The PDK used here is IHP SG13G2 with a modified .lib file: the timing, capacitance and power values were changed, while the .lef, .gds and wire RC files are unchanged. All results below are for the modified .lib, and differ from what the original PDK gives.

### src/rtl/utils_pkg.sv
// Shared register-file types and writeback-path definitions.
package utils_pkg;

  localparam int unsigned RF_XLEN = 32;

  typedef logic [4:0]         raddr_t;
  typedef logic [RF_XLEN-1:0] rdata_t;

  typedef enum logic [1:0] {
    WB_NONE,
    WB_ALU,
    WB_LSU_FIFO,
    WB_LSU_BYP
  } wb_src_t;

  typedef struct packed {
    raddr_t addr;
    rdata_t data;
  } wb_req_t;

endpackage

### src/rtl/wb_fifo.sv
// Synchronous FIFO of writeback requests; head is visible combinationally.
module wb_fifo
  import utils_pkg::*;
#(
  parameter int unsigned DEPTH = 2
) (
  input  logic                         clk,
  input  logic                         rst_n,
  input  logic                         i_push,
  input  wb_req_t                      i_data,
  input  logic                         i_pop,
  output wb_req_t                      o_data,
  output logic                         o_full,
  output logic                         o_empty,
  output logic [$clog2(DEPTH+1)-1:0]   o_count
);

  localparam int unsigned AW = (DEPTH > 1) ? $clog2(DEPTH) : 1;
  localparam int unsigned CW = $clog2(DEPTH+1);

  wb_req_t         r_mem [DEPTH];
  logic [AW-1:0]   r_wptr;
  logic [AW-1:0]   r_rptr;
  logic [CW-1:0]   r_count;
  logic            w_push;
  logic            w_pop;

  assign o_full  = (r_count == CW'(DEPTH));
  assign o_empty = (r_count == '0);
  assign o_count = r_count;
  assign o_data  = r_mem[r_rptr];

  assign w_push = i_push && !o_full;
  assign w_pop  = i_pop && !o_empty;

  always_ff @(posedge clk) begin
    if (w_push) r_mem[r_wptr] <= i_data;
  end

  // DEPTH is a power of two, so pointers wrap naturally.
  always_ff @(posedge clk or negedge rst_n) begin
    if (!rst_n) begin
      r_wptr  <= '0;
      r_rptr  <= '0;
      r_count <= '0;
    end else begin
      if (w_push) r_wptr <= r_wptr + AW'(1);
      if (w_pop)  r_rptr <= r_rptr + AW'(1);
      case ({w_push, w_pop})
        2'b10:   r_count <= r_count + CW'(1);
        2'b01:   r_count <= r_count - CW'(1);
        default: r_count <= r_count;
      endcase
    end
  end

endmodule

### src/rtl/rf_writeback_arbiter.sv
// Merges ALU and load results onto the register-file write port and tracks
// pending load destinations for decode hazard checks.
module rf_writeback_arbiter
  import utils_pkg::*;
#(
  parameter int unsigned LSU_FIFO_DEPTH = 2,
  parameter int unsigned STARVE_LIMIT   = 4,
  parameter int unsigned XLEN           = 32
) (
  input  logic            clk,
  input  logic            rst,
  input  logic            alu_valid_i,
  output logic            alu_ready_o,
  input  logic [4:0]      alu_rd_addr_i,
  input  logic [XLEN-1:0] alu_rd_data_i,
  input  logic            lsu_valid_i,
  output logic            lsu_ready_o,
  input  logic [4:0]      lsu_rd_addr_i,
  input  logic [XLEN-1:0] lsu_rd_data_i,
  input  logic            lock_i,
  input  logic [4:0]      lock_addr_i,
  input  logic [4:0]      rs1_addr_i,
  input  logic [4:0]      rs2_addr_i,
  output logic            rs1_busy_o,
  output logic            rs2_busy_o,
  output logic            we_o,
  output logic [4:0]      rd_addr_o,
  output logic [XLEN-1:0] rd_data_o
);

  localparam int unsigned SW = $clog2(STARVE_LIMIT+1);
  localparam int unsigned CW = $clog2(LSU_FIFO_DEPTH+1);

  logic            r_we;
  raddr_t          r_rd_addr;
  logic [XLEN-1:0] r_rd_data;
  logic [SW-1:0]   r_starve;
  logic [31:0]     r_pending;

  wb_req_t         w_alu_req;
  wb_req_t         w_lsu_req;
  wb_req_t         w_head;
  wb_req_t         w_win;
  wb_src_t         w_src;
  logic            w_fifo_full;
  logic            w_fifo_empty;
  logic [CW-1:0]   w_fifo_count;
  logic            w_alu_win;
  logic            w_push;
  logic            w_pop;
  logic            w_load_wr;
  logic [SW-1:0]   w_starve_nxt;
  logic [31:0]     w_pend_nxt;

  assign w_alu_req = '{addr: alu_rd_addr_i, data: rdata_t'(alu_rd_data_i)};
  assign w_lsu_req = '{addr: lsu_rd_addr_i, data: rdata_t'(lsu_rd_data_i)};

  assign alu_ready_o = (r_starve != SW'(STARVE_LIMIT));
  assign lsu_ready_o = !w_fifo_full;
  assign w_alu_win   = alu_valid_i && alu_ready_o;

  always_comb begin
    w_src = WB_NONE;
    w_win = '0;
    if (w_alu_win) begin
      w_src = WB_ALU;
      w_win = w_alu_req;
    end else if (!w_fifo_empty) begin
      w_src = WB_LSU_FIFO;
      w_win = w_head;
    end else if (lsu_valid_i) begin
      w_src = WB_LSU_BYP;
      w_win = w_lsu_req;
    end
  end

  assign w_pop     = (w_src == WB_LSU_FIFO);
  assign w_push    = lsu_valid_i && lsu_ready_o && (w_src != WB_LSU_BYP);
  assign w_load_wr = (w_src == WB_LSU_FIFO) || (w_src == WB_LSU_BYP);

  // Non-empty FIFO means either the ALU won or the head was popped.
  always_comb begin
    w_starve_nxt = r_starve;
    if (w_pop || (w_fifo_count == '0)) w_starve_nxt = '0;
    else if (w_src == WB_ALU)          w_starve_nxt = r_starve + SW'(1);
  end

  // Set is applied after clear so a same-cycle relock keeps the bit pending.
  always_comb begin
    w_pend_nxt = r_pending;
    if (w_load_wr && (w_win.addr != '0)) w_pend_nxt[w_win.addr] = 1'b0;
    if (lock_i && (lock_addr_i != '0))  w_pend_nxt[lock_addr_i] = 1'b1;
    w_pend_nxt[0] = 1'b0;
  end

  always_ff @(posedge clk or negedge rst) begin
    if (!rst) begin
      r_we      <= 1'b0;
      r_rd_addr <= '0;
      r_rd_data <= '0;
      r_starve  <= '0;
      r_pending <= '0;
    end else begin
      r_we <= (w_src != WB_NONE) && (w_win.addr != '0);
      if (w_src != WB_NONE) begin
        r_rd_addr <= w_win.addr;
        r_rd_data <= XLEN'(w_win.data);
      end
      r_starve  <= w_starve_nxt;
      r_pending <= w_pend_nxt;
    end
  end

  assign rs1_busy_o = r_pending[rs1_addr_i];
  assign rs2_busy_o = r_pending[rs2_addr_i];
  assign we_o       = r_we;
  assign rd_addr_o  = r_rd_addr;
  assign rd_data_o  = r_rd_data;

  wb_fifo #(
    .DEPTH(LSU_FIFO_DEPTH)
  ) u_fifo (
    .clk     (clk),
    .rst_n   (rst),
    .i_push  (w_push),
    .i_data  (w_lsu_req),
    .i_pop   (w_pop),
    .o_data  (w_head),
    .o_full  (w_fifo_full),
    .o_empty (w_fifo_empty),
    .o_count (w_fifo_count)
  );

endmodule

### config.mk
export PLATFORM = ihp-sg13g2
export DESIGN_NAME = rf_writeback_arbiter
export DESIGN_NICKNAME = d
export VERILOG_FILES = /design/src/rtl/utils_pkg.sv /design/src/rtl/wb_fifo.sv /design/src/rtl/rf_writeback_arbiter.sv
export SDC_FILE = /design/constraint.sdc
export NUM_CORES = 1
export LEC_CHECK = 0
export BUFFER_PORTS_ARGS = -buffer_cell sg13g2_buf_2
export CAP_MARGIN = 40
export CORE_MARGIN = 25
export CORE_UTILIZATION = 57
export DETAILED_ROUTE_END_ITERATION = 6
export GPL_TIMING_DRIVEN = 0
export LIB_FILES = /design/modified/sg13g2_stdcell_typ_1p20V_25C.lib
export PLACE_DENSITY = 0.86
export SETUP_SLACK_MARGIN = 0.02
export SLEW_MARGIN = 40
export SYNTH_ARGS = -nofsm -noshare
export SYNTH_HDL_FRONTEND = slang
export SYNTH_SLANG_ARGS = --single-unit
### constraint.sdc
create_clock -name clk -period 7.54 [get_ports clk]
set_clock_uncertainty 0.05 [all_clocks]
set_input_delay 0.754 -clock clk [delete_from_list [all_inputs] [get_ports clk]]
set_output_delay 0.754 -clock clk [all_outputs]
set_load 0.03 [all_outputs]
### ihp-sg13g2_excerpts/config.mk
# Excerpt of ihp-sg13g2/config.mk
# A value set with ?= is a default, which the design's own settings replace.
export DONT_USE_CELLS += \
sg13g2_lgcp_1 \
sg13g2_sighold \
sg13g2_slgcp_1 \
sg13g2_dfrbp_2
export IO_PLACER_V ?= Metal2
export IO_PLACER_H ?= Metal3
export CORE_MARGIN ?= 17.5
export PLACE_DENSITY ?= 0.65
export MIN_ROUTING_LAYER    ?= Metal2
export MAX_ROUTING_LAYER    ?= Metal5
### ihp-sg13g2_excerpts/tech.lef
# Excerpt of ihp-sg13g2/lef/sg13g2_tech.lef
LAYER Metal1
  TYPE ROUTING ;
  DIRECTION HORIZONTAL ;
  PITCH 0.42 ;
  WIDTH 0.16 ;
END Metal1
LAYER Metal2
  TYPE ROUTING ;
  DIRECTION VERTICAL ;
  PITCH 0.48 ;
  WIDTH 0.20 ;
END Metal2
LAYER Metal3
  TYPE ROUTING ;
  DIRECTION HORIZONTAL ;
  PITCH 0.42 ;
  WIDTH 0.20 ;
END Metal3
LAYER Metal4
  TYPE ROUTING ;
  DIRECTION VERTICAL ;
  PITCH 0.48 ;
  WIDTH 0.20 ;
END Metal4
LAYER Metal5
  TYPE ROUTING ;
  DIRECTION HORIZONTAL ;
  PITCH 0.42 ;
  WIDTH 0.20 ;
END Metal5
# Excerpt of ihp-sg13g2/lef/sg13g2_stdcell.lef
SITE CoreSite
  CLASS CORE ;
  SIZE 0.48 BY 3.78 ;
END CoreSite
### ihp-sg13g2_excerpts/setRC.tcl
# Excerpt of ihp-sg13g2/setRC.tcl
# kohm/um and pF/um, for estimates until the routed wires are extracted.
set_layer_rc -layer Metal2 -resistance 2.53519E-03 -capacitance 1.69121E-04
set_layer_rc -layer Metal3 -resistance 1.54329E-03 -capacitance 1.82832E-04
set_layer_rc -layer Metal4 -resistance 6.31424E-04 -capacitance 1.66454E-04
set_layer_rc -layer Metal5 -resistance 6.84051E-04 -capacitance 8.57431E-05
set_wire_rc -signal -resistance 2.07259E-03 -capacitance 1.73072E-04
set_wire_rc -clock -resistance 2.48603E-03 -capacitance 1.44812E-04
### ihp-sg13g2_excerpts/modified/cells.lib
/* modified .lib: these are not the original PDK's values */
/* An excerpt, not the whole library; the values are the modified ones that the flow read. Cells:
   for some kinds of gate, the type with the most total area after synthesis of the first run. Some
   cells of the worst setup path after layout of the first run are included. Delay tables are given
   for some arcs of that path, cut to the rows and columns near its slews and loads. Where several
   tables fit an arc's edges, the slowest sets its delay; tables that set no delay on this path are
   left out. The other tables are samples, cut to their first index points. Other cells, attributes
   and tables are omitted. */
/* /design/modified/sg13g2_stdcell_typ_1p20V_25C.lib (modified) */
library (sg13g2_stdcell_typ_1p20V_25C) {
  delay_model : table_lookup;
  capacitive_load_unit (1,pf);
  leakage_power_unit : "1pW";
  time_unit : "1ns";
  voltage_unit : "1V";
  nom_voltage : 1.2;
  power_lut_template (POWER_7x7ds1) {
    variable_1 : input_transition_time;
    variable_2 : total_output_net_capacitance;
  }
  lu_table_template (TIMING_DELAY_7x7ds1) {
    variable_1 : input_net_transition;
    variable_2 : total_output_net_capacitance;
  }
  power_lut_template (passive_POWER_7x1ds1) {
    variable_1 : input_transition_time;
  }
  cell (sg13g2_a21oi_1) {
    area : 9.072;
    cell_leakage_power : 267.876;
    pin (Y) {
      direction : "output";
      function : "!((A1*A2)+B1)";
      timing () {
        related_pin : "A1";
        timing_sense : negative_unate;
        timing_type : combinational;
        cell_fall (TIMING_DELAY_7x7ds1) {
          index_1 ("0.0966, 0.174, 0.3294");
          index_2 ("0.001, 0.0234, 0.039");
          values ( \
            "0.124911, 0.320842, 0.438422", \
            "0.158097, 0.38809, 0.51221", \
            "0.204068, 0.494589, 0.63916" \
          );
        }
      }
      internal_power () {
        related_pin : "B1";
        rise_power (POWER_7x7ds1) {
          index_1 ("0.0186, 0.0966, 0.174");
          index_2 ("0.001, 0.0234");
          values ( \
            "0.00295441, 0.00354387", \
            "0.0028761, 0.00321601", \
            "0.00307897, 0.00311517" \
          );
        }
      }
    }
    pin (A1) {
      direction : "input";
      capacitance : 0.00325503;
    }
    pin (A2) {
      direction : "input";
      capacitance : 0.00329345;
    }
    pin (B1) {
      direction : "input";
      capacitance : 0.00310855;
    }
  }
  cell (sg13g2_a221oi_1) {
    area : 14.5152;
    pin (Y) {
      direction : "output";
      function : "!((A1*A2)+(B1*B2)+C1)";
      timing () {
        related_pin : "B2";
        timing_sense : negative_unate;
        timing_type : combinational;
        when : "(A1 * !A2 * B1 * !C1)";
        cell_rise (TIMING_DELAY_7x7ds1) {
          index_1 ("0.174, 0.3294, 0.6408");
          index_2 ("0.001, 0.0234");
          values ( \
            "0.28663, 0.663101", \
            "0.345907, 0.7571", \
            "0.427245, 0.921102" \
          );
        }
      }
    }
    pin (A1) {
      direction : "input";
      capacitance : 0.00320387;
    }
    pin (A2) {
      direction : "input";
      capacitance : 0.00324267;
    }
    pin (B1) {
      direction : "input";
      capacitance : 0.00315849;
    }
    pin (B2) {
      direction : "input";
      capacitance : 0.00326224;
    }
    pin (C1) {
      direction : "input";
      capacitance : 0.00308437;
    }
  }
  cell (sg13g2_and2_1) {
    area : 9.072;
    cell_leakage_power : 188.526;
    pin (X) {
      direction : "output";
      function : "(A*B)";
      timing () {
        related_pin : "A";
        timing_sense : positive_unate;
        timing_type : combinational;
        cell_rise (TIMING_DELAY_7x7ds1) {
          index_1 ("0.0186, 0.0966");
          index_2 ("0.001, 0.0234");
          values ( \
            "0.0908276, 0.185062", \
            "0.134927, 0.230496" \
          );
        }
      }
    }
    pin (A) {
      direction : "input";
      capacitance : 0.00254256;
    }
    pin (B) {
      direction : "input";
      capacitance : 0.00253612;
    }
  }
  cell (sg13g2_buf_2) {
    area : 9.072;
    pin (X) {
      direction : "output";
      function : "A";
      timing () {
        related_pin : "A";
        timing_sense : positive_unate;
        timing_type : combinational;
        cell_rise (TIMING_DELAY_7x7ds1) {
          index_1 ("0.174, 0.3294, 0.6408, 1.263");
          index_2 ("0.001, 0.0468");
          values ( \
            "0.17189, 0.278026", \
            "0.223076, 0.335387", \
            "0.293368, 0.420114", \
            "0.388491, 0.537955" \
          );
        }
      }
    }
    pin (A) {
      direction : "input";
      capacitance : 0.00324788;
    }
  }
  cell (sg13g2_buf_4) {
    area : 14.5152;
    pin (X) {
      direction : "output";
      function : "A";
      timing () {
        related_pin : "A";
        timing_sense : positive_unate;
        timing_type : combinational;
        cell_rise (TIMING_DELAY_7x7ds1) {
          index_1 ("0.174, 0.3294");
          index_2 ("0.001, 0.0936, 0.156");
          values ( \
            "0.207421, 0.323148, 0.386839", \
            "0.271583, 0.395145, 0.457224" \
          );
        }
      }
    }
    pin (A) {
      direction : "input";
      capacitance : 0.00459067;
    }
  }
  cell (sg13g2_buf_8) {
    area : 23.5872;
    cell_leakage_power : 1163.72;
    pin (X) {
      direction : "output";
      function : "A";
      timing () {
        related_pin : "A";
        timing_sense : positive_unate;
        timing_type : combinational;
        cell_rise (TIMING_DELAY_7x7ds1) {
          index_1 ("0.174, 0.3294, 0.6408");
          index_2 ("0.001, 0.1872");
          values ( \
            "0.172683, 0.283614", \
            "0.224612, 0.342059", \
            "0.296211, 0.427609" \
          );
        }
      }
    }
    pin (A) {
      direction : "input";
      capacitance : 0.0106216;
    }
  }
  cell (sg13g2_dfrbpq_1) {
    area : 48.9888;
    cell_leakage_power : 862.772;
    pin (Q) {
      direction : "output";
      function : "IQ";
      timing () {
        related_pin : "CLK";
        timing_sense : non_unate;
        timing_type : rising_edge;
        cell_rise (TIMING_DELAY_7x7ds1) {
          index_1 ("0.0186, 0.0966");
          index_2 ("0.0234, 0.039");
          values ( \
            "0.403232, 0.482067", \
            "0.472658, 0.551704" \
          );
        }
      }
    }
    pin (CLK) {
      direction : "input";
      capacitance : 0.00376676;
      internal_power () {
        rise_power (passive_POWER_7x1ds1) {
          index_1 ("0.0186, 0.0966");
          values ( \
            "0.00839557, 0.00810198" \
          );
        }
      }
    }
    pin (D) {
      direction : "input";
      capacitance : 0.00193068;
    }
    pin (RESET_B) {
      direction : "input";
      capacitance : 0.00691786;
    }
    ff (IQ,IQN) {
      clear : "RESET_B'";
      clocked_on : "CLK";
      next_state : "D";
    }
  }
  cell (sg13g2_inv_1) {
    area : 5.4432;
    cell_leakage_power : 150.578;
    pin (Y) {
      direction : "output";
      function : "!(A)";
      timing () {
        related_pin : "A";
        timing_sense : negative_unate;
        timing_type : combinational;
        cell_rise (TIMING_DELAY_7x7ds1) {
          index_1 ("0.174, 0.3294");
          index_2 ("0.001, 0.0234");
          values ( \
            "0.0608349, 0.198067", \
            "0.0755835, 0.262097" \
          );
        }
      }
    }
    pin (A) {
      direction : "input";
      capacitance : 0.00324022;
    }
  }
  cell (sg13g2_mux2_1) {
    area : 18.144;
    cell_leakage_power : 305.46;
    pin (X) {
      direction : "output";
      function : "(!S*A0)+(S*A1)";
      timing () {
        related_pin : "A0";
        timing_sense : positive_unate;
        timing_type : combinational;
        cell_rise (TIMING_DELAY_7x7ds1) {
          index_1 ("0.0186, 0.0966");
          index_2 ("0.001, 0.0234, 0.039");
          values ( \
            "0.126753, 0.240055, 0.311273", \
            "0.18373, 0.297566, 0.368939" \
          );
        }
      }
      internal_power () {
        related_pin : "S";
        rise_power (POWER_7x7ds1) {
          index_1 ("0.0186, 0.0966, 0.174");
          index_2 ("0.001, 0.0234");
          values ( \
            "0.00907677, 0.00945737", \
            "0.00898543, 0.00934673", \
            "0.00895423, 0.00924473" \
          );
        }
      }
    }
    pin (A0) {
      direction : "input";
      capacitance : 0.00294738;
    }
    pin (A1) {
      direction : "input";
      capacitance : 0.00305769;
    }
    pin (S) {
      direction : "input";
      capacitance : 0.00535333;
    }
  }
  cell (sg13g2_nand2_1) {
    area : 7.2576;
    cell_leakage_power : 99.9321;
    pin (Y) {
      direction : "output";
      function : "!(A*B)";
      timing () {
        related_pin : "A";
        timing_sense : negative_unate;
        timing_type : combinational;
        cell_rise (TIMING_DELAY_7x7ds1) {
          index_1 ("0.0186, 0.0966");
          index_2 ("0.001, 0.0234, 0.039");
          values ( \
            "0.0293062, 0.11205, 0.167824", \
            "0.0563802, 0.167072, 0.224835" \
          );
        }
      }
    }
    pin (A) {
      direction : "input";
      capacitance : 0.00320338;
    }
    pin (B) {
      direction : "input";
      capacitance : 0.00330571;
    }
  }
  cell (sg13g2_nor3_1) {
    area : 9.072;
    cell_leakage_power : 152.135;
    pin (Y) {
      direction : "output";
      function : "!(A+B+C)";
      timing () {
        related_pin : "A";
        timing_sense : negative_unate;
        timing_type : combinational;
        cell_rise (TIMING_DELAY_7x7ds1) {
          index_1 ("0.0186, 0.0966, 0.174");
          index_2 ("0.001, 0.0234");
          values ( \
            "0.141251, 0.507108", \
            "0.188306, 0.557491", \
            "0.216883, 0.597417" \
          );
        }
      }
    }
    pin (A) {
      direction : "input";
      capacitance : 0.00445625;
    }
    pin (B) {
      direction : "input";
      capacitance : 0.00447294;
    }
    pin (C) {
      direction : "input";
      capacitance : 0.00429016;
    }
  }
  cell (sg13g2_o21ai_1) {
    area : 9.072;
    cell_leakage_power : 135.505;
    pin (Y) {
      direction : "output";
      function : "!((A1+A2)*B1)";
      timing () {
        related_pin : "A1";
        timing_sense : negative_unate;
        timing_type : combinational;
        cell_rise (TIMING_DELAY_7x7ds1) {
          index_1 ("0.0186, 0.0966");
          index_2 ("0.001, 0.0234");
          values ( \
            "0.110957, 0.371221", \
            "0.158278, 0.425013" \
          );
        }
      }
    }
    pin (A1) {
      direction : "input";
      capacitance : 0.003911;
    }
    pin (A2) {
      direction : "input";
      capacitance : 0.0038751;
    }
    pin (B1) {
      direction : "input";
      capacitance : 0.00372317;
    }
  }
  cell (sg13g2_or2_1) {
    area : 9.072;
    cell_leakage_power : 164.3;
    pin (X) {
      direction : "output";
      function : "(A+B)";
      timing () {
        related_pin : "A";
        timing_sense : positive_unate;
        timing_type : combinational;
        cell_rise (TIMING_DELAY_7x7ds1) {
          index_1 ("0.0186, 0.0966, 0.174");
          index_2 ("0.001, 0.0234, 0.039");
          values ( \
            "0.0845501, 0.183511, 0.248661", \
            "0.140296, 0.240042, 0.305271", \
            "0.176245, 0.277296, 0.342464" \
          );
        }
      }
    }
    pin (A) {
      direction : "input";
      capacitance : 0.00325875;
    }
    pin (B) {
      direction : "input";
      capacitance : 0.0030322;
    }
  }
  cell (sg13g2_tiehi) {
    area : 7.2576;
    cell_leakage_power : 139.359;
    pin (L_HI) {
      direction : "output";
      function : "1";
    }
  }
  cell (sg13g2_xnor2_1) {
    area : 14.5152;
    cell_leakage_power : 212.296;
    pin (Y) {
      direction : "output";
      function : "!(A^B)";
      timing () {
        related_pin : "A";
        timing_sense : non_unate;
        timing_type : combinational;
        cell_rise (TIMING_DELAY_7x7ds1) {
          index_1 ("0.0186, 0.0966, 0.174");
          index_2 ("0.001, 0.0234, 0.039");
          values ( \
            "0.101721, 0.348596, 0.516769", \
            "0.153224, 0.40875, 0.577604", \
            "0.185218, 0.460706, 0.631018" \
          );
        }
      }
    }
    pin (A) {
      direction : "input";
      capacitance : 0.0081516;
    }
    pin (B) {
      direction : "input";
      capacitance : 0.00737805;
    }
  }
}
The following results are with the modified .lib, not the original.
# The excerpt's cells in the synthesized netlist of the first run
# cell_type count total_area_um2
set synth_cells_by_type {}
lappend synth_cells_by_type {dfrbpq_1 150 7348.3}
lappend synth_cells_by_type {mux2_1 89 1614.8}
lappend synth_cells_by_type {a21oi_1 78 707.6}
lappend synth_cells_by_type {a221oi_1 40 580.6}
lappend synth_cells_by_type {nor3_1 41 372.0}
lappend synth_cells_by_type {nand2_1 46 333.8}
lappend synth_cells_by_type {buf_8 12 283.0}
lappend synth_cells_by_type {inv_1 46 250.4}
lappend synth_cells_by_type {o21ai_1 25 226.8}
lappend synth_cells_by_type {buf_2 22 199.6}
lappend synth_cells_by_type {and2_1 13 117.9}
lappend synth_cells_by_type {buf_4 7 101.6}
lappend synth_cells_by_type {xnor2_1 5 72.6}
lappend synth_cells_by_type {or2_1 6 54.4}
lappend synth_cells_by_type {tiehi 1 7.3}
lappend synth_cells_by_type {{other types (17)} 229 2700.8}
lappend synth_cells_by_type {{all cells} 810 14971.6}

# Cell delays on the worst setup path of the routed design of the first run
# Extracted parasitics: loads include the wires, and delays are computed at the effective capacitance, not at the whole load.
dict set report layout_launch {
  path_type {reg2reg}
  launch_clk_at_ns 0.6294
}
# cell_type pins edge_in_out input_wire_delay_ns input_slew_ns load_pF cell_delay_ns
set layout_path_arcs {}
lappend layout_path_arcs {dfrbpq_1 {CLK -> Q} {rise -> rise} 0.0000 0.0448 0.0270 0.4446}
lappend layout_path_arcs {buf_4 {A -> X} {rise -> rise} 0.0003 0.2097 0.0199 0.2461}
lappend layout_path_arcs {buf_1 {A -> X} {rise -> rise} 0.0001 0.0649 0.0528 0.3169}
lappend layout_path_arcs {buf_8 {A -> X} {rise -> rise} 0.0004 0.3200 0.0167 0.2314}
lappend layout_path_arcs {buf_1 {A -> X} {rise -> rise} 0.0001 0.0527 0.0441 0.2742}
lappend layout_path_arcs {buf_2 {A -> X} {rise -> rise} 0.0008 0.2695 0.0188 0.2459}
lappend layout_path_arcs {buf_1 {A -> X} {rise -> rise} 0.0001 0.0818 0.0619 0.3647}
lappend layout_path_arcs {buf_2 {A -> X} {rise -> rise} 0.0008 0.3733 0.0200 0.2803}
lappend layout_path_arcs {buf_1 {A -> X} {rise -> rise} 0.0001 0.0896 0.0489 0.3168}
lappend layout_path_arcs {a21oi_1 {A1 -> Y} {rise -> fall} 0.0003 0.2975 0.0074 0.2736}
lappend layout_path_arcs {a221oi_1 {B2 -> Y} {fall -> rise} 0.0001 0.1911 0.0091 0.4311}
lappend layout_path_arcs {a221oi_1 {C1 -> Y} {rise -> fall} 0.0001 0.3397 0.0085 0.2303}
lappend layout_path_arcs {inv_1 {A -> Y} {fall -> rise} 0.0001 0.2567 0.0061 0.1060}
dict set report layout_path_end {
  arrival_time_ns 4.3946
  required_time_ns 7.8844
  setup_slack_ns 3.4897
}

The following results are with the modified .lib, not the original.
==> flow_summary.yaml, run 1 <==
run_status:
  status: "finished with violations"
  violations: "fanout limit"
clock_network:
  cts_tree: "built"
  root_buffer: "buf_8"
  cts_setup_buffers: 0
  cts_hold_buf: 0
  clk_pin_slew_worst_paths_ns: 0.04
  cts_buffers: 49
  cts_sinks: 150
  worst_skew_pair.late_latency_ns: 0.63
  cts_resized: 0
  cts.path.max_buffers: 3
  h-tree-depth: 5
yosys:
  ys_seq_area_share_pct: 49.1
  synth_cell_types: 32
  netlist_instances: 810
  synth-seq-cells: 150
  netlist.area_leader.share_pct: 49.1
  yosys_warnings: 1
  synth.area.top_cells: "dfrbpq_1 (49%), mux2_1 (11%), a21oi_1 (4.7%)"
  synth_top_area_cell: "dfrbpq_1"
  postSynthAreaPerCell_sq_um: 18.5
  syn_area_sq_um: 15000
layout:
  fin_nets: 1219
  insertedDiodeCount: 0
  fillers: 1032
  register_area_sq_um: 7350
  drive_gt1_share_pct: 20.5
  area_growth_pct: 25.0
  multi_input_area_sq_um: 6510
power:
  p_int_mw: 2.38
  finalPower_mw: 3.60
  seqPwrFrac_pct: 38.5
  peakVddDrop_uv: 2790
  switching_share_pct: 33.8
  pwr-share-clk_pct: 25.5
  comb_power_share_pct: 36.0
  p_switching_mw: 1.22
  power.density_nw_per_um2: 192
  cellLeakagePower_nw: 1230
timing:
  fin_crit_sh_pct: 53.7
  drv_fanout: 1
  fin_hold_ws_ns: 0.367
  setup_tns_ns: 0
  finalHoldViolations: 0
  final-setup-viol-count: 0
  fin_crit_ns: 4.05
  rsz0062_at_grt: "false"
  maxSlewHeadroom_pct: 60.6
  worst_pin_slew_ns: 0.987
  final_max_slew_viol_count: 0
  fmax_mhz: 247
grt:
  grt_usage_pct: 11.0
  antenna_found_initial: 0
  grt_max_degree: 17
  grt_pass1_wl_mm: 56.1
  grt_overflow: 0
  grt_pass1_vias: 7567
floorplanning:
  io_pins: 136
  die_h_um: 212
  die_w_um: 212
  initial_core_util_pct: 58.5
  dieArea_sq_um: 45000
  rows: 42
  design.core.area_sq_um: 25600
  floorplan.tapcells: 0
setup_path:
  cp-end-kind: "register"
  cp.required_ns: 7.88
  crit_family: "buffers and inverters"
  worstSetupPathType: "reg -> reg"
  slowest_delay_ns: 0.44
  worstPathCellList: "buf_4 -> buf_1 -> buf_8 -> buf_1 -> buf_2 -> buf_1 -> buf_2 -> buf_1 -> a21oi_1 -> a221oi_1 -> a221oi_1 -> inv_1"
  cp-start-kind: "register"
  arrival_ns: 4.39
  critical_path.slowest_cell: "dfrbpq_1"
  crit_buf_inv: 9
  crit_top_cell: "buf_1"
  crit_fanout: 8
drt:
  firstDrtPassIters: 7
  routed-via-count: 7500
  routed_wirelength_mm: 37.3
  vias_per_cell: 6.62
  drt-wirelength-per-cell_um: 33.0
  drc: 0
  drtIter0Drc: 553
  ant_nets: 0
worst_hold_path:
  hold_path_class: "in -> reg"
place:
  gp_congestion: 0.548
  port-buffer-count: 125
  hpwl_mm: 28.6
flow_run:
  max_cap_viol_count: 0
-- stage by stage --
stage	area (sq um)	cells	setup slack, ns	util, %
2_1_floorplan	15500	883	4.39	-
3_3_place_gp	16600	1008	4.14	65.0
3_5_place_dp	17100	1074	3.59	66.8
4_1_cts	18700	1133	3.56	73.1
5_1_grt	18700	1133	3.29	73.1
6_report	18700	1133	3.49	73.1
-- worst paths after layout --
| kind | from | endpoint | slack, ns | depth (start not counted) |
|---|---|---|---|---|
| setup / recovery | u_fifo.r_rptr$_DFFE_PN0P_ | rd_data_o[29]$_DFFE_PN0P_ | 3.49 | 12 |
| min in group asynchronous | rst | rd_data_o[8]$_DFFE_PN0P_ | 1.00 | 3 |
| setup reg to reg | u_fifo.r_rptr$_DFFE_PN0P_ | rd_data_o[29]$_DFFE_PN0P_ | 3.49 | 12 |
| hold reg to reg | u_fifo.r_mem[1][24]$_DFFE_PP_ | u_fifo.r_mem[1][24]$_DFFE_PP_ | 0.55 | 1 |
| max in group asynchronous | rst | r_pending[28]$_DFF_PN0_ | 5.29 | 5 |
| hold / removal | alu_rd_data_i[24] | rd_data_o[24]$_DFFE_PN0P_ | 0.37 | 3 |
-- placed cells by master (no fill, tap or decap), types with 21 or more instances in the layout --
cell type,count
nor2b_1,27
nand2_1,46
a221oi_1,40
nor3_1,41
dfrbpq_1,150
nand2b_1,21
buf_8,45
a21oi_1,78
o21ai_1,25
tiehi,74
inv_1,46
mux2_1,89
a22oi_1,21
nor2_1,39
buf_1,103
buf_2,157
-- layer usage --
layer   vias up  routed length (um)  global-route usage [%]  part of all wire [%]
Metal1     3624                   -                       -                     -
Metal2     3485               18800                    27.6                    50
Metal3      376               16200                    16.9                    43
Metal4       15                2270                   0.809                   6.1
Metal5        -                 103                       0                  0.28
-- cell families after synthesis --
logic type      after synthesis  share of synthesized area, %
flops                       150                          49.1
compound gates              182                          13.2
xor+xnor                      5                         0.485
buf+inv                     124                          7.37
mux                         109                          15.6
other cells                   1                        0.0485
simple gates                239                          14.2
-- registers in the layout, indices dropped and copies added (netlist names) --
register,cells
r_pending,31
r_starve,3
rd_addr_o,5
rd_data_o,32
u_fifo.o_count,2
u_fifo.r_mem,74
u_fifo.r_rptr,1
u_fifo.r_wptr,1
we_o,1
-- area by class of cell --
class                   instances  area share, %
flip-flops and latches        150           39.3
tie cells                      74           2.87
plain buffers                  78           4.56
inverters                      46           1.34
clock buffers                  59           8.52
repair buffers                191           8.62
multi-input cells             535           34.8
-- Yosys cell counts, drive strengths merged --
cell type,number
nor4,13
and2,13
a21o,18
and3,7
nand3,5
a221oi,40
mux2,91
inv,46
dfrbpq,150
o21ai,25
buf,78
or3,1
nand2,46
a21oi,78
nor2,41
or2,6
xnor2,5
mux4,18
nand3b,7
nor3,43
nor2b,28
tiehi,1
a22oi,21
nand4,8
nand2b,21
-- power by group through the flow --
stage	Clock [mW]	Sequential (mW)	Combinational [mW]
global route	0.961	1.41	1.39
finish	0.919	1.38	1.30
detailed placement	0	1.39	1.26
global placement	0	1.37	1.18
floorplan	0	1.42	0.839
CTS	0.918	1.38	1.28
-- tightest hold or removal path, cell delays in order --
cell,delay [ns]
buf_2,0.08
nand2_1,0.04
a22oi_1,0.09
No activity file was read; power rests on OpenSTA's default activity.
==> run 2: changes to the inputs <==
--- a/config.mk
+++ b/config.mk
@@ -5,14 +5,15 @@
 export SDC_FILE = /design/constraint.sdc
 export NUM_CORES = 1
 export LEC_CHECK = 0
+export ABC_AREA = 1
 export BUFFER_PORTS_ARGS = -buffer_cell sg13g2_buf_2
 export CAP_MARGIN = 40
 export CORE_MARGIN = 25
-export CORE_UTILIZATION = 57
+export CORE_UTILIZATION = 52
 export DETAILED_ROUTE_END_ITERATION = 6
 export GPL_TIMING_DRIVEN = 0
 export LIB_FILES = /design/modified/sg13g2_stdcell_typ_1p20V_25C.lib
-export PLACE_DENSITY = 0.86
+export PLACE_DENSITY = 0.82
 export SETUP_SLACK_MARGIN = 0.02
 export SLEW_MARGIN = 40
 export SYNTH_ARGS = -nofsm -noshare
==> constraint.sdc (replaced) <==
create_clock -name clk -period 3.45 [get_ports clk]
set_clock_uncertainty 0.05 [all_clocks]
set_input_delay 0.345 -clock clk [delete_from_list [all_inputs] [get_ports clk]]
set_output_delay 0.345 -clock clk [all_outputs]
set_load 0.03 [all_outputs]
The following results are with the modified .lib, not the original.
==> flow_summary.yaml, run 2 <==
setup_path:
  worstPathCellList: "inv_4 -> nand3_1 -> nand2_2 -> buf_8 -> buf_2 -> nand2_1 -> nand2_1 -> inv_2 -> nand2_1 -> buf_8 -> buf_1 -> buf_2 -> buf_1 -> o21ai_1"
  critical_path.slowest_cell: "buf_1"
  crit_top_cell: "nand2_1"
  crit_buf_inv: 8
  worstReg2RegStart: "r_starve[0]$_DFF_PN0_"
  cp-end-kind: "register"
  slowest_delay_ns: 0.38
  cp-start-kind: "register"
  cp.required_ns: 3.75
  crit_fanout: 8
  crit_start: "r_starve[0]$_DFF_PN0_"
  arrival_ns: 3.53
  worstSetupPathType: "reg -> reg"
  crit_family: "buffers and inverters"
grt:
  grt_max_degree: 17
  antenna_found_initial: 0
  grt_pass1_wl_mm: 58.1
  grt_overflow: 0
  grt_pass1_vias: 8226
  grt_usage_pct: 10.6
timing:
  fmax_mhz: 309
  rsz0062_at_grt: "false"
  worst_slack_ns: 0.217
  fin_hold_ws_ns: 0.0303
  maxSlewHeadroom_pct: 79.1
  finalHoldViolations: 0
  drv_fanout: 1
  final-setup-viol-count: 0
  worst_pin_slew_ns: 0.523
  final_max_slew_viol_count: 0
  setup_tns_ns: 0
  fin_crit_ns: 3.23
  fin_crit_sh_pct: 93.7
yosys:
  synth_ff_type: "dfrbpq_1"
  synth.area.top_cells: "dfrbpq_1 (49%), nand2_1 (17%), o21ai_1 (9.0%)"
  synth_cell_types: 25
  synth-seq-cells: 150
  yosysMostFrequentCell: "nand2_1"
  ys_seq_area_share_pct: 49.3
  syn_area_sq_um: 14900
  postSynthAreaPerCell_sq_um: 14.2
  netlist_instances: 1048
  synthTopCellsByCount: "nand2_1 (357), dfrbpq_1 (150), o21ai_1 (148)"
  yosys_warnings: 1
  synth_top_area_cell: "dfrbpq_1"
  netlist.area_leader.share_pct: 49.3
place:
  place_area_sq_um: 17100
  gp_congestion: 0.554
  hpwl_mm: 29.4
  dp_cells: 1316
  port-buffer-count: 130
  pre_cts_slack_ns: -0.146
clock_network:
  cts_sinks: 150
  cts_setup_buffers: 0
  cts_tree: "built"
  cts.path.max_buffers: 3
  worst_skew_pair.late_latency_ns: 0.63
  clk_pin_slew_worst_paths_ns: 0.04
  root_buffer: "buf_8"
  cts_buffers: 49
  h-tree-depth: 5
layout:
  final_cell_mix: "nand2_1 (357), buf_2 (162), dfrbpq_1 (150), o21ai_1 (148), nand3_1 (105)"
  drive_gt1_share_pct: 18.8
  final_core_util_pct: 68.6
  largest_reg_flops: 74
  area_growth_pct: 29.2
  insertedDiodeCount: 0
  final_area_sq_um: 19200
  stdcell_count: 1409
  final_common_cell: "nand2_1"
  fin_nets: 1495
  top_register: "u_fifo.r_mem"
run_status:
  status: "finished with violations"
  violations: "fanout limit"
drt:
  drc: 0
  routed-via-count: 8183
  drt-wirelength-per-cell_um: 27.3
  drtIter0Drc: 530
  ant_nets: 0
  firstDrtPassIters: 4
  routed_wirelength_mm: 38.5
  vias_per_cell: 5.81
floorplanning:
  dieArea_sq_um: 48100
  floorplan.tapcells: 0
  initial_core_util_pct: 53.2
  die_w_um: 219
  io_pins: 136
  design.core.area_sq_um: 28000
  die_h_um: 219
  rows: 44
power:
  finalPower_mw: 7.05
  cellLeakagePower_nw: 1440
  power.density_nw_per_um2: 367
  peakVddDrop_uv: 6180
worst_hold_path:
  hold_path_class: "in -> reg"
  hp-start: "lsu_rd_addr_i[4]"
flow_run:
  max_cap_viol_count: 0
[run 2: cell count changes in the layout (fill, tap and decap cells not counted), moves of 20 or more]
cell and delta:
nand2_1 +311, nor2_1 -36, nor3_1 -39, a22oi_1 -20, nor2b_1 -27, nand2b_1 +33
buf_1 -25, nand3_1 +100, o21ai_1 +123, dlygate4sd3_1 +34, a221oi_1 -40, mux2_1 -72
a21oi_1 -77, inv_1 +48
[run 2: final cells by class]
class                   instances  area (sq um)
plain buffers                  52           621
clock buffers                  59          1590
fillers                      1349          8790
inverters                     114           671
multi-input cells             731          6250
flip-flops and latches        150          7350
tie cells                      74           537
repair buffers                229          2220
[run 2: power by group]
group / switching (mW) / internal (mW)
Clock: 0.743 / 1.26
Sequential: 0.326 / 2.57
Combinational: 1.35 / 0.798
[run 2: logic make-up after synthesis]
kind of cell | after synthesis | synth area share, %
AND/OR/NAND/NOR | 551 | 29.6
buffers and inverters | 166 | 8.67
AO/OA/AOI/OAI | 160 | 10.0
flip-flops | 150 | 49.3
multiplexers | 17 | 2.07
XOR/XNOR | 3 | 0.292
other | 1 | 0.0487
[run 2: worst paths after layout]
path,end,slack (ns),cells after the start
setup / recovery,u_fifo.r_mem[1][34]$_DFFE_PP_,0.22,14
hold / removal,u_fifo.r_mem[0][36]$_DFFE_PP_,0.03,3
setup reg to reg,u_fifo.r_mem[1][34]$_DFFE_PP_,0.22,14
hold reg to reg,r_pending[30]$_DFF_PN0_,0.49,2
max in group asynchronous,rd_data_o[0]$_DFFE_PN0P_,1.36,5
min in group asynchronous,r_pending[30]$_DFF_PN0_,0.56,3
[run 2: timing repair]
item | CTS | global route
endpoints found under the hold margin | 32 | 7
gates resized for setup | 3 | 3
setup endpoints to repair | 48 | 23
hold buffers | 27 | 7
pin swaps | 0 | 0
[run 2: worst min-delay path: cells and delay by family]
family / cells / cell delay (ns)
AOI/OAI and AO/OA: 1 / 0.12
buffers and inverters: 2 / 0.16
[run 2: layer usage]
layer | wire length [um] | track usage (%)
Metal4 | 2210 | 0.485
Metal2 | 19100 | 26.3
Metal5 | 30 | 0
Metal3 | 17100 | 16.8
==> run 3: changes to the inputs <==
--- a/config.mk
+++ b/config.mk
@@ -8,6 +8,7 @@
 export ABC_AREA = 1
 export BUFFER_PORTS_ARGS = -buffer_cell sg13g2_buf_2
 export CAP_MARGIN = 40
+export CORE_ASPECT_RATIO = 2
 export CORE_MARGIN = 25
 export CORE_UTILIZATION = 52
 export DETAILED_ROUTE_END_ITERATION = 6
The following results are with the modified .lib, not the original.
==> flow_summary.yaml, run 3 (same netlist as run 2, synthesis figures left out) <==
drt:
  routed_wirelength_mm: 41.7
  routed-via-count: 8606
  firstDrtPassIters: 4
  drtIter0Drc: 697
  drt-wirelength-per-cell_um: 29.6
  drc: 0
  vias_per_cell: 6.10
  ant_nets: 0
layout:
  insertedDiodeCount: 0
  multi_input_area_sq_um: 6250
  final_common_cell: "nand2_1"
  drive_gt1_share_pct: 18.7
  fillers: 1352
  largest_reg_flops: 74
  top_register: "u_fifo.r_mem"
  fin_nets: 1496
  area_growth_pct: 29.2
  register_area_sq_um: 7350
  final_cell_mix: "nand2_1 (357), buf_2 (161), dfrbpq_1 (150), o21ai_1 (148), nand3_1 (105)"
floorplanning:
  rows: 62
  floorplan.tapcells: 0
  initial_core_util_pct: 53.4
  die_h_um: 289
  dieArea_sq_um: 49100
  design.core.area_sq_um: 27900
  io_pins: 136
  die_w_um: 170
place:
  hpwl_mm: 32.0
  gp_congestion: 0.539
  pre_cts_slack_ns: -0.121
  port-buffer-count: 130
timing:
  worst_slack_ns: 0.239
  drv_fanout: 1
  finalHoldViolations: 0
  fin_hold_ws_ns: 0.0369
  rsz0062_at_grt: "false"
  maxSlewHeadroom_pct: 71.9
  fin_crit_ns: 3.21
  worst_pin_slew_ns: 0.704
  final-setup-viol-count: 0
  final_max_slew_viol_count: 0
  fin_crit_sh_pct: 93.1
  fmax_mhz: 311
clock_network:
  cts_sinks: 150
  h-tree-depth: 5
  cts_tree: "built"
  cts.path.max_buffers: 3
  worst_skew_pair.late_latency_ns: 0.63
  root_buffer: "buf_8"
  cts_setup_buffers: 0
  cts_buffers: 49
  clk_pin_slew_worst_paths_ns: 0.04
setup_path:
  crit_fanout: 8
  arrival_ns: 3.56
  cp-start-kind: "register"
  cp-end-kind: "register"
  worstSetupPathType: "reg -> reg"
  ff2ff_setup_slack_ns: 0.24
  cp.required_ns: 3.80
grt:
  grt_overflow: 0
  grt_pass1_wl_mm: 60.5
  grt_pass1_vias: 8064
  antenna_found_initial: 0
  grt_max_degree: 17
  grt_usage_pct: 11.2
flow_run:
  max_cap_viol_count: 0
run_status:
  status: "finished with violations"
  violations: "fanout limit"
power:
  peakVddDrop_uv: 11600
  cellLeakagePower_nw: 1400
  power.density_nw_per_um2: 370
worst_hold_path:
  hold_path_class: "in -> reg"
[run 3: cell count changes in the layout (fill, tap and decap cells not counted)]
cell and change:
buf_1 +1, buf_2 -1, dlygate4sd3_1 +1
[run 3: what timing repair did]
action	CTS	global route
endpoints found under the setup margin	17	33
resized for setup	3	2
hold buffers	32	3
endpoints found under the hold margin	36	3
gates cloned	0	0
[run 3: report_power, final]
| group | internal, mW | switching, mW | total, mW |
|---|---|---|---|
| logic | 0.802 | 1.41 | 2.21 |
| clock network | 1.26 | 0.754 | 2.02 |
| registers | 2.57 | 0.322 | 2.89 |
[run 3: per-stage QoR]
step / total power [mW] / cells / area, sq um / util, % / TNS [ns]
finish: 7.12 / 1410 / 19300 / 69.0 / 0
detailed placement: 5.03 / 1316 / 17100 / 61.2 / -0.819
floorplan: 4.25 / 1121 / 15400 / - / 0
global route: 7.46 / 1410 / 19300 / 69.0 / 0
global placement: 4.85 / 1251 / 16600 / 59.5 / 0
CTS: 7.07 / 1407 / 19200 / 68.8 / 0
[run 3: worst max-delay path, stage by stage (launching register included)]
cell,delay (ns)
dfrbpq_1,0.38
inv_4,0.06
nand3_1,0.20
nand2_2,0.10
buf_8,0.13
buf_2,0.22
buf_8,0.19
buf_1,0.29
nand2b_1,0.16
inv_2,0.12
buf_2,0.26
buf_2,0.23
buf_1,0.33
nand2_1,0.15
nand3_1,0.11
[run 3: path summary, 6_finish.rpt]
path	startpoint	endpoint	cells past startpoint
worst max-delay path	r_starve[0]$_DFF_PN0_	rd_data_o[22]$_DFFE_PN0P_	14
worst min-delay path	lsu_rd_data_i[7]	u_fifo.r_mem[1][7]$_DFFE_PP_	3
worst max register to register	r_starve[0]$_DFF_PN0_	rd_data_o[22]$_DFFE_PN0P_	14
worst min register to register	r_pending[16]$_DFF_PN0_	r_pending[16]$_DFF_PN0_	2
max in group asynchronous	rst	r_pending[24]$_DFF_PN0_	6
min in group asynchronous	rst	r_pending[30]$_DFF_PN0_	3
[run 3: metal layers]
| metal | GRT usage (%) | wire [um] | vias to the layer above |
|---|---|---|---|
| Metal4 | 1.82 | 4570 | 0 |
| Metal2 | 30.9 | 22200 | 4003 |
| Metal1 | - | - | 4119 |
| Metal5 | 0 | 0 | - |
| Metal3 | 14.0 | 14900 | 484 |
[run 3: area by class of cell]
class	count	area share [%]
Clock buffer	59	8.28
Tie cell	74	2.79
Sequential cell	150	38.2
Buffer	52	3.22
Multi-Input combinational cell	731	32.5
Timing Repair Buffer	230	11.6
Inverter	114	3.49
